===== config.mk =====
export PLATFORM = asap7
export DESIGN_NAME = fan831_arb
export DESIGN_NICKNAME = d
export VERILOG_FILES = /design/src/rtl/fan831_arb_pkg.sv /design/src/rtl/fan831_arb_rr_arb8.sv /design/src/rtl/fan831_arb.sv
export SDC_FILE = /design/constraint.sdc
export NUM_CORES = 1
export LEC_CHECK = 0
export BUFFER_PORTS_ARGS = -buffer_cell BUFx2_ASAP7_75t_R
export CORE_MARGIN = 1
export CORE_UTILIZATION = 30
export CORNER = BC
export CTS_CLUSTER_DIAMETER = 8
export DETAILED_ROUTE_END_ITERATION = 8
export PLACE_DENSITY = 0.51
export SYNTH_ARGS = -nofsm -noshare
export SYNTH_HDL_FRONTEND = slang
export SYNTH_HIERARCHICAL = 1
export SYNTH_MINIMUM_KEEP_SIZE = 0
export SYNTH_SLANG_ARGS = --single-unit

===== constraint.sdc =====
# times in ps, capacitances in fF
create_clock -name clk -period 350 [get_ports clk]
set_clock_uncertainty 15 [all_clocks]
set_input_delay 17.5 -clock clk [delete_from_list [all_inputs] [get_ports clk]]
set_output_delay 17.5 -clock clk [all_outputs]
set_load 1 [all_outputs]

===== src/rtl/fan831_arb_pkg.sv =====
// ============================================================================
//  fan831_arb_pkg : shared widths for the 8:1 round-robin fan-in arbiter
//  Revision 1.0
// ============================================================================
`ifndef FAN831_ARB_PKG_SV
`define FAN831_ARB_PKG_SV
`default_nettype none

package fan831_arb_pkg;
  localparam int REG_WIDTH = 8;
  localparam int CH_IDX_W  = 3;
  localparam int NUM_CH    = 8;
endpackage

`default_nettype wire
`endif


===== src/rtl/fan831_arb_rr_arb8.sv =====
// ============================================================================
//  rr_arb8 : 8-way round-robin search starting just after the last grant
//  Revision 1.0
// ============================================================================
`ifndef FAN831_ARB_RR_ARB8_SV
`define FAN831_ARB_RR_ARB8_SV
`default_nettype none

module rr_arb8
  import fan831_arb_pkg::*;
(
  input  logic [NUM_CH-1:0]   req,
  input  logic [CH_IDX_W-1:0] last,
  output logic [NUM_CH-1:0]   grant,
  output logic [CH_IDX_W-1:0] grant_idx,
  output logic                any
);

  logic [CH_IDX_W-1:0] idx;

  // Offset 8 wraps to 'last' itself, so a lone requester is always re-granted.
  always_comb begin
    grant     = '0;
    grant_idx = last;
    any       = 1'b0;
    idx       = last;
    for (int k = 1; k <= NUM_CH; k++) begin
      idx = last + CH_IDX_W'(k);
      if (!any && req[idx]) begin
        grant[idx] = 1'b1;
        grant_idx  = idx;
        any        = 1'b1;
      end
    end
  end

endmodule

`default_nettype wire
`endif


===== src/rtl/fan831_arb.sv =====
// ============================================================================
//  fan831_arb : 8-channel valid/ready round-robin merge into one output register
//  Revision 1.0
// ============================================================================
`ifndef FAN831_ARB_SV
`define FAN831_ARB_SV
`default_nettype none

module fan831_arb
  import fan831_arb_pkg::*;
#(
  parameter int SIGNAL_WIDTH = REG_WIDTH
) (
  input  logic                    clk,
  input  logic                    rst,
  input  logic [SIGNAL_WIDTH-1:0] in0,
  input  logic [SIGNAL_WIDTH-1:0] in1,
  input  logic [SIGNAL_WIDTH-1:0] in2,
  input  logic [SIGNAL_WIDTH-1:0] in3,
  input  logic [SIGNAL_WIDTH-1:0] in4,
  input  logic [SIGNAL_WIDTH-1:0] in5,
  input  logic [SIGNAL_WIDTH-1:0] in6,
  input  logic [SIGNAL_WIDTH-1:0] in7,
  input  logic [NUM_CH-1:0]       in_valid,
  output logic [NUM_CH-1:0]       in_ready,
  output logic [SIGNAL_WIDTH-1:0] out,
  output logic                    out_valid,
  input  logic                    out_ready,
  output logic [CH_IDX_W-1:0]     out_sel
);

  logic [SIGNAL_WIDTH-1:0] out_q, out_d;
  logic [CH_IDX_W-1:0]     out_sel_q, out_sel_d;
  logic                    out_valid_q, out_valid_d;
  logic [CH_IDX_W-1:0]     last_grant_q, last_grant_d;

  logic [NUM_CH-1:0]       grant;
  logic [CH_IDX_W-1:0]     grant_idx;
  logic                    grant_any;
  logic                    load_en;
  logic                    transfer;
  logic [SIGNAL_WIDTH-1:0] sel_data;

  rr_arb8 u_rr_arb8 (
    .req       (in_valid),
    .last      (last_grant_q),
    .grant     (grant),
    .grant_idx (grant_idx),
    .any       (grant_any)
  );

  assign load_en  = !out_valid_q || out_ready;
  assign transfer = load_en && grant_any && !rst;
  // rst gates the handshake so nothing is taken while the register is being cleared.
  assign in_ready = (load_en && !rst) ? grant : '0;

  always_comb begin
    sel_data = in0;
    case (grant_idx)
      3'd0:    sel_data = in0;
      3'd1:    sel_data = in1;
      3'd2:    sel_data = in2;
      3'd3:    sel_data = in3;
      3'd4:    sel_data = in4;
      3'd5:    sel_data = in5;
      3'd6:    sel_data = in6;
      3'd7:    sel_data = in7;
      default: sel_data = in0;
    endcase
  end

  always_comb begin
    out_d        = out_q;
    out_sel_d    = out_sel_q;
    out_valid_d  = out_valid_q;
    last_grant_d = last_grant_q;
    if (transfer) begin
      out_d        = sel_data;
      out_sel_d    = grant_idx;
      out_valid_d  = 1'b1;
      last_grant_d = grant_idx;
    end else if (out_ready) begin
      out_valid_d  = 1'b0;
    end
  end

  always_ff @(posedge clk or posedge rst) begin
    if (rst) begin
      out_q        <= '0;
      out_sel_q    <= '0;
      out_valid_q  <= 1'b0;
      last_grant_q <= 3'd7;
    end else begin
      out_q        <= out_d;
      out_sel_q    <= out_sel_d;
      out_valid_q  <= out_valid_d;
      last_grant_q <= last_grant_d;
    end
  end

  assign out       = out_q;
  assign out_sel   = out_sel_q;
  assign out_valid = out_valid_q;

endmodule

`default_nettype wire
`endif


==> results of run 1 <==
==> cells in the mapped netlist (2+ instances only) <==
cell,number
AND2x2,51
AO21x1,29
INVx1,28
AND3x1,23
OA211x2,21
AO32x1,19
NAND2x1,16
AO221x1,15
DFFASRHQNx1,15
OR3x1,13
AOI21x1,11
OA21x2,11
OR4x1,11
NOR2x1,10
AO22x1,9
OAI21x1,7
BUFx2,6
AND4x1,5
BUFx3,5
BUFx6f,5
OR2x2,5
XNOR2x2,4
BUFx12f,3
BUFx4f,3
NOR3x1,3
AO222x2,2
OA22x2,2
==> registers in the layout, indices dropped and copies added (netlist names) <==
name,count
out_sel,3
out,8
out_valid,1
last_grant_q,3
==> area by class of cell <==
type | count | area share (%)
sequential | 15 | 9.592
tie | 15 | 1.107
tap | 84 | 4.132
clock inverter | 1 | 0.1476
multi-input combinational | 282 | 52.48
timing repair buffer | 209 | 29.49
clock buffer | 3 | 0.5165
inverter | 31 | 2.533
==> kinds of logic after synthesis <==
| group | after synthesis | share of synthesized area, % |
|---|---|---|
| and+or+nand+nor | 146 | 35.22 |
| DFF | 15 | 14.31 |
| xor gates and xnor gates | 4 | 1.614 |
| buffers and inverters | 53 | 10.53 |
| other | 1 | 0.1101 |
| AOI/OAI and AO/OA | 130 | 38.22 |
==> worst max path at each step <==
stage	from	to	slack, ps	depth (start not counted)
after CTS	last_grant_q[0]	out[6]	-37	18
final	last_grant_q[0]	in_ready[0]	-40	14
after detailed placement	last_grant_q[0]	out[6]	-49	16
after floorplan	last_grant_q[0]	out[1]	-49	19
after global placement	last_grant_q[0]	out[2]	-47	15
after global routing	last_grant_q[0]	out[6]	-49	18
==> per-layer routing <==
metal | global-route usage (%) | vias to the layer above
M1 | - | 1716
M2 | 17.42 | 2234
M3 | 17.42 | 285
M4 | 1.590 | 80
M5 | 2.401 | 0
M6 | 0 | 0
M7 | 0 | -
==> metrics by stage <==
stage	setup slack, ps	std cells	setup TNS [ps]
after floorplan	-49.07	363	-409.9
after global placement	-47.26	603	-416.8
after detailed placement	-48.61	603	-440.2
after CTS	-36.59	626	-505.3
after global routing	-48.73	640	-788.0
final	-40.49	640	-597.5
==> worst min-delay path: stages <==
cell    delay (ps)
BUFx2           10
AO22x1          12
AO21x1          13
OA22x2          17
==> layout by cell type (no fill, tap or decap), types with 2 or more instances in the layout <==
cell type and n:
XNOR2x2 4, AND3x2 2, OA211x2 21, NAND2x1 9
AO222x2 2, AO21x1 29, AO32x1 19, AND4x1 2
BUFx4 3, OA21x2 11, AOI21x1 12, BUFx4f 2
INVx4 2, OA22x2 2, OR2x2 5, OAI21x1 7
AO221x1 15, AND2x4 7, BUFx3 93, BUFx6f 11
INVx2 5, NOR2x1 7, TIEHIx1 15, AND4x2 4
INVx1 24, NOR2x2 4, NOR3x1 3, AND3x1 21
AND2x2 45, OR4x1 11, OR3x1 13, AO22x1 8
BUFx2 103, NAND2x2 9, DFFASRHQNx1 15
==> timing repair <==
action	CTS	global route
pin swaps	8	17
setup endpoints to repair	22	23
gates resized for setup	22	16
setup buffers	7	12
endpoints found under the hold margin	16	0
cloned	4	2
hold buffers	8	0
==> flow_summary.toml, run 1 <==
[status]
result_of_the_run = "finished with violations"
violations = "negative setup slack"

[clock_tree]
clkTransAtPathRegs_ps = 17
clock-root-buffer = "BUFx4"
latest_clock_arrival_within_the_worst_skew_pair_ps = 39
tritoncts = "built"
cts_num_sinks = 15
depth_of_the_cts_h_tree = 1
cts.path.max_buffers = 2
cts_made_buffers = 3

[critical_path]
worst_setup_path_start_kind = "flop"
path_delay_family = "compound AO/OA/AOI/OAI gates"
timing.rr.end = "out[6]"
critPathKind = "flop to output port"
crit_slowest_cell = "DFFASRHQNx1"
crit_path_end_kind = "output port"
worst_r2r_start = "last_grant_q[0]"
ordered_cell_list_for_the_critical_path = "INVx2 -> BUFx6f -> NAND2x1 -> OA211x2 -> OR3x1 -> OA211x2 -> AND4x2 -> BUFx3 -> BUFx6f -> AO32x1 -> AO221x1 -> AO21x1 -> AND2x2 -> BUFx2"
length_in_cells_of_the_worst_reg_to_reg_path = 17
setup.reg_to_reg.worst_slack_ps = -40
timing.critical_path.slowest_cell_delay_ps = 47
crit_arrival_ps = 358
required_ps = 318
worstPathMaxFanout = 7
critPathBufInv = 5

[final_layout]
area_growth_pct = 49.16
antenna_diodes = 0
num-nets-final = 632
postLayoutCoreUtil_pct = 45.66
layout.cell_area.non_filler_um2 = 59.28
multiInputGateArea_um2 = 31.11
n_fill_cell = 741
share_of_cells_above_drive_strength_1_pct = 61.51
register_area_um2 = 5.686

[synth]
synth_top_cells_by_area = "DFFASRHQNx1 (14%), AND2x2 (11%), AO21x1 (6.4%)"
synthesis.area_um2 = 39.75
synth_top_area_share_pct = 14.31
synth_largest_area_cell = "DFFASRHQNx1"
post_synth_inst_count = 349
synth_seq_area_share_pct = 14.31
syn_avg_cell_area_um2 = 0.1139
synthesis.yosys.warnings = 33
asyncSetResetFlopFracSynth_pct = 100.0
yosys_register_bits = 15
ys_dominant_reg_cell = "DFFASRHQNx1"
synth_cell_types = 44

[detailed_routing]
topRoutingLayerUsed = "M5"
detailroute.via_count = 4315
first_pass_iters = 4
dr.first_iter.drc_count = 84
m3RoutedLength_um = 629
drt-total-wl_um = 1248
drt-vias-per-instance = 6.742
routed_antenna_nets = 0
routed_wire_length_per_instance_um = 1.950
drc = 0
routed-wl-m4_um = 96
wirelength_m2_um = 447

[sta]
fin_ws_ps = -40.49
min_period_over_period_pct = 111.6
tightest_slew_ps = 55.25
max_freq_mhz = 2561
final_setup_violation_count = 20
finalWorstPathRequiredPeriod_ps = 390.5
max-slew-margin-rel_pct = 82.74
final-max-slew-violation-count = 0
setup_repair_after_global_routing_missed_its_margin = "true"
timing_hold_violations_final = 0
holdWs_ps = 3.727

[grt]
grt_max_degree = 16
globalRouteOverflowTotal = 0
grt_first_pass_wirelength_um = 1902
first_global_vias = 4254
grt_use_total_pct = 8.050

[hold_path]
hold-path-cell-count = 4
hp-class = "input pin to flop"
min_delay_worst_endpoint = "out[4]"
hp-start = "in0[4]"

[floorplan]
die_height_um = 13.51
core_region_area_um2 = 129.8
fp.dieArea_um2 = 182.5
rows = 42
die_w_um = 13.51
ioPinCount = 95
initial_utilization_pct = 30.62

[place]
place_congestion = 0.5581
count_of_buffers_inserted_at_the_top_level_ports = 94
dp_wirelength_um = 997.2
detailed_place.area_um2 = 54.75

[flow_run]
maxCapViolCount = 0
Power of run 1 is not shown: default switching activity piles up to over one toggle a cycle in this logic, so the estimate is an artifact.
==> run 2, diff against run 1 <==
--- a/config.mk
+++ b/config.mk
@@ -9,6 +9,7 @@
 export CORE_MARGIN = 1
 export CORE_UTILIZATION = 30
 export CORNER = BC
+export CTS_BUF_LIST = BUFx16f_ASAP7_75t_R
 export CTS_CLUSTER_DIAMETER = 8
 export DETAILED_ROUTE_END_ITERATION = 8
 export PLACE_DENSITY = 0.51
==> run 2 against run 1 <==
Net effect:
- the run still ends with negative setup slack unresolved
- cell count fell by 2.3%
- clock-buffer cell count unchanged
- hold slack about the same
- critical path depth rose by 4
- first-iteration DRC count increased by 2.4%
- core utilization is 0.94 points lower
- via count fell by 0.44%
- global-route usage hardly changed
- sequential cell count is the same
- design area shrank 2.1%
- wire length shrank 2.0%
- critical path type is now flop to flop
- critical endpoint is now out[6]
- largest cell class unchanged
- highest routed layer unchanged
==> flow_summary.toml, run 2 (synthesized netlist as in run 1, its figures left out) <==
[status]
result_of_the_run = "finished with violations"
violations = "negative setup slack"

[hold_path]
hp-class = "input pin to flop"
hold-path-cell-count = 4

[final_layout]
share_of_cells_above_drive_strength_1_pct = 59.89
layout.cells.non_filler = 625
postLayoutCoreUtil_pct = 44.72
num-nets-final = 617
largest_register_ffs = 8
layout.cell_area.non_filler_um2 = 58.06
final_cell_mix = "BUFx2 (99), BUFx3 (89), AND2x2 (47)"
n_fill_cell = 732
layout_commonest_cell = "BUFx2"
area_growth_pct = 46.08
antenna_diodes = 0

[grt]
first_global_vias = 4199
grt_use_total_pct = 8.042
grt_first_pass_wirelength_um = 1895
globalRouteOverflowTotal = 0
grt_max_degree = 17

[sta]
final_setup_violation_count = 18
timing_hold_violations_final = 0
min_period_over_period_pct = 111.1
max-slew-margin-rel_pct = 80.87
fin_ws_ps = -38.92
setup_repair_after_global_routing_missed_its_margin = "true"
final-max-slew-violation-count = 0
max_freq_mhz = 2571
finalWorstPathRequiredPeriod_ps = 388.9
tightest_slew_ps = 61.21

[detailed_routing]
routed_wire_length_per_instance_um = 1.957
drt-vias-per-instance = 6.874
first_pass_iters = 4
dr.first_iter.drc_count = 86
drc = 0
drt-total-wl_um = 1223
detailroute.via_count = 4296
routed_antenna_nets = 0

[clock_tree]
cts_num_sinks = 15
clkTransAtPathRegs_ps = 9
latest_clock_arrival_within_the_worst_skew_pair_ps = 29
cts_made_buffers = 3
tritoncts = "built"
cts.path.max_buffers = 2
depth_of_the_cts_h_tree = 1
clock-root-buffer = "BUFx16f"

[critical_path]
crit_path_end_kind = "flop"
worst_setup_path_start_kind = "flop"
length_in_cells_of_the_worst_reg_to_reg_path = 18
crit_arrival_ps = 398
required_ps = 359
worstPathMaxFanout = 6
critPathKind = "flop to flop"

[floorplan]
die_w_um = 13.51
die_height_um = 13.51
core_region_area_um2 = 129.8
rows = 42
fp.dieArea_um2 = 182.5
ioPinCount = 95
initial_utilization_pct = 30.62

[place]
count_of_buffers_inserted_at_the_top_level_ports = 94
place_congestion = 0.5581
dp_wirelength_um = 997.2
placed_cells = 603
detailed_place.area_um2 = 54.75

[flow_run]
maxCapViolCount = 0
[run 2: cell types whose count changed in the layout (fill, tap and decap cells not counted), sizes merged]
cell / before / now
BUF: 212 / 198
NAND2: 18 / 17
[run 2: cell type report]
| type | count | area, um2 | share of cell area [%] |
|---|---|---|---|
| Timing Repair Buffer | 195 | 15.99 | 27.55 |
| Tie cell | 15 | 0.6561 | 1.130 |
| Multi-Input combinational cell | 281 | 30.72 | 52.91 |
| Sequential cell | 15 | 5.686 | 9.794 |
| Tap cell | 84 | 2.449 | 4.219 |
| Clock inverter | 1 | 0.08748 | 0.1507 |
| Clock buffer | 3 | 0.9623 | 1.657 |
| Inverter | 31 | 1.502 | 2.587 |
[run 2: through the flow]
step	setup WS, ps	setup TNS [ps]	hold WS (ps)
floorplan	-49.07	-409.9	-1.837
global placement	-47.26	-416.8	11.38
detailed placement	-48.61	-440.2	11.41
CTS	-34.94	-423.2	3.020
global route	-47.61	-641.8	4.219
finish	-38.92	-466.0	3.684
[run 2: final timing paths]
check | startpoint | end | slack, ps
max in group asynchronous | rst | last_grant_q[1] | 280
hold / removal | out_ready | out_valid | 4
hold reg to reg | out_sel[1] | out_sel[1] | 25
min in group asynchronous | rst | out_valid | 8
setup / recovery | last_grant_q[0] | out[6] | -39
setup reg to reg | last_grant_q[0] | out[6] | -39
[run 2: repair_timing]
action / in CTS / in global routing
gates cloned: 4 / 0
pin swaps: 6 / 5
setup buffers: 9 / 2
endpoints found under the hold margin: 16 / 0
hold buffers: 4 / 0
gates resized for setup: 18 / 3
endpoints found under the setup margin: 22 / 23
[run 2: worst max-delay path, stage by stage, from the launching register on]
cell and delay, ps:
DFFASRHQNx1 44, INVx2 15, BUFx6f 19, NAND2x2 8, BUFx3 15, OA211x2 27
BUFx3 14, NOR3x1 9, OA211x2 21, AND4x2 32, AOI21x1 8, OA21x2 17
OA21x2 19, BUFx3 17, AND2x4 12, AO22x1 18, AO221x1 22, AO222x2 30
OA21x2 17
[run 2: per-layer routing]
metal	track usage, %	share of wire, %	vias to the layer above	wire, um
M7	0	0	-	0
M6	0	0	0	0
M5	2.401	6.2	0	76
M4	1.546	7.2	84	88
M3	17.36	50	278	610
M2	17.50	37	2249	447
M1	-	-	1685	-
Power of run 2 is left out for the same reason.
==> run 3, diff against run 2 <==
--- a/config.mk
+++ b/config.mk
@@ -6,6 +6,7 @@
 export NUM_CORES = 1
 export LEC_CHECK = 0
 export BUFFER_PORTS_ARGS = -buffer_cell BUFx2_ASAP7_75t_R
+export CORE_ASPECT_RATIO = 0.9
 export CORE_MARGIN = 1
 export CORE_UTILIZATION = 30
 export CORNER = BC
==> constraint.sdc (replaced) <==
# times in ps, capacitances in fF
create_clock -name clk -period 350 [get_ports clk]
set_clock_uncertainty 15 [all_clocks]
set_input_delay 17.5 -clock clk [delete_from_list [all_inputs] [get_ports clk]]
set_output_delay 17.5 -clock clk [all_outputs]
set_load 5 [all_outputs]
==> run 3 against run 2 <==
Net effect:
- the run still ends with negative setup slack unresolved
- first-iteration DRC count up 1.2%
- sequential share of layout area down 0.18 points
- sequential cell count unchanged
- core utilization up 0.54 points
==> flow_summary.toml, run 3 (synthesized netlist as in run 1, its figures left out) <==
[floorplan]
die_height_um = 12.92
rows = 40
core_region_area_um2 = 130.6
ioPinCount = 95
fp.dieArea_um2 = 182.6
initial_utilization_pct = 30.42
die_w_um = 14.13

[sta]
setup_repair_after_global_routing_missed_its_margin = "true"
timing_hold_violations_final = 0
final_setup_violation_count = 22
min_period_over_period_pct = 114.0
tightest_slew_ps = 62.06
final-max-slew-violation-count = 0
finalWorstPathRequiredPeriod_ps = 399.1
max_freq_mhz = 2506
fin_ws_ps = -49.07
max-slew-margin-rel_pct = 80.61
holdWs_ps = 5.779

[clock_tree]
cts_made_buffers = 3
tritoncts = "built"
depth_of_the_cts_h_tree = 1
clock-root-buffer = "BUFx16f"
cts_num_sinks = 15
latest_clock_arrival_within_the_worst_skew_pair_ps = 28
clkTransAtPathRegs_ps = 7
cts.path.max_buffers = 2

[final_layout]
final_cell_mix = "BUFx2 (96), BUFx3 (79), AND2x2 (44)"
layout.cell_area.non_filler_um2 = 59.12
area_growth_pct = 48.75
layout_commonest_cell = "BUFx2"
antenna_diodes = 0
postLayoutCoreUtil_pct = 45.26
share_of_cells_above_drive_strength_1_pct = 59.38
n_fill_cell = 736
num-nets-final = 620
largest_register_ffs = 8

[place]
place_congestion = 0.5771
detailed_place.area_um2 = 54.72
count_of_buffers_inserted_at_the_top_level_ports = 94
dpl_worst_slack_ps = -59.88
dp_wirelength_um = 1026

[detailed_routing]
routed-wl-m4_um = 110
routed_antenna_nets = 0
drt-vias-per-instance = 7.042
m3RoutedLength_um = 596
drt-total-wl_um = 1268
drc = 0
first_pass_iters = 4
routed_wire_length_per_instance_um = 2.032
dr.first_iter.drc_count = 87
wirelength_m2_um = 486
detailroute.via_count = 4394

[critical_path]
critPathKind = "flop to flop"
ordered_cell_list_for_the_critical_path = "INVx2 -> BUFx6f -> BUFx12f -> NOR2x2 -> XNOR2x2 -> NOR3x1 -> AOI21x1 -> BUFx6f -> AND4x2 -> AO32x1 -> AOI21x1 -> AND2x4 -> AO22x1 -> AO221x1 -> AO222x2 -> OA21x2"
worst_setup_path_start_kind = "flop"
crit_path_end_kind = "flop"
timing.critical_path.slowest_cell_delay_ps = 47
worstPathMaxFanout = 7
crit_arrival_ps = 407
required_ps = 358
crit_slowest_cell = "DFFASRHQNx1"

[hold_path]
hp-class = "input pin to flop"

[grt]
grt_use_total_pct = 8.204
globalRouteOverflowTotal = 0
first_global_vias = 4125
grt_first_pass_wirelength_um = 1947
grt_max_degree = 17

[status]
result_of_the_run = "finished with violations"
violations = "negative setup slack"

[flow_run]
maxCapViolCount = 0
## run 3: changes by cell type in the layout (fill, tap and decap cells not counted), sizes merged
cell	previous run	this run
AND4	6	7
BUF	198	201
AOI21	12	11
## run 3: repair_timing
| action | 4_1_cts | 5_1_grt |
|---|---|---|
| cloned | 5 | 0 |
| setup endpoints to repair | 22 | 22 |
| pin swaps | 13 | 7 |
| hold endpoints to repair | 16 | 0 |
| gates resized for setup | 31 | 14 |
| setup buffers | 10 | 3 |
| hold buffers | 4 | 0 |
## run 3: per-layer routing
layer | track usage, % | part of all wire [%]
M3 | 16.38 | 47
M7 | 0 | 0
M6 | 0 | 0
M2 | 19.70 | 38
M4 | 1.190 | 8.7
M5 | 2.636 | 5.8
## run 3: worst paths after layout
path | to | from | slack [ps] | cells past startpoint
setup / recovery | out[6] | last_grant_q[0] | -49 | 16
hold / removal | out_valid | out_ready | 6 | 4
setup reg to reg | out[6] | last_grant_q[0] | -49 | 16
hold reg to reg | out_sel[0] | out_sel[0] | 25 | 1
max in group asynchronous | last_grant_q[0] | rst | 280 | 4
min in group asynchronous | out[0] | rst | 9 | 4
## run 3: cell type report
| cell class | count | area, um2 | area share, % |
|---|---|---|---|
| Clock buffer | 3 | 0.9623 | 1.628 |
| Inverter | 31 | 1.502 | 2.540 |
| Multi-Input combinational cell | 281 | 30.68 | 51.89 |
| Sequential cell | 15 | 5.686 | 9.618 |
| Timing Repair Buffer | 198 | 17.26 | 29.20 |
| Tap cell | 80 | 2.333 | 3.946 |
| Tie cell | 15 | 0.6561 | 1.110 |
| Clock inverter | 1 | 0.04374 | 0.07398 |
## run 3: worst max-delay path: cells and delay by family (launching register included)
| family | cells | cell delay (ps) |
|---|---|---|
| buf+inv | 4 | 65 |
| xor+xnor | 1 | 25 |
| flops | 1 | 47 |
| simple gates | 4 | 76 |
| compound gates | 7 | 160 |
## run 3: metrics by stage
| step | setup TNS, ps | std cells |
|---|---|---|
| after floorplan | -410.3 | 363 |
| after global routing | -816.0 | 624 |
| after global placement | -613.3 | 598 |
| final | -571.7 | 624 |
| after detailed placement | -615.2 | 598 |
| after CTS | -517.4 | 621 |
Power of run 3 is left out for the same reason.
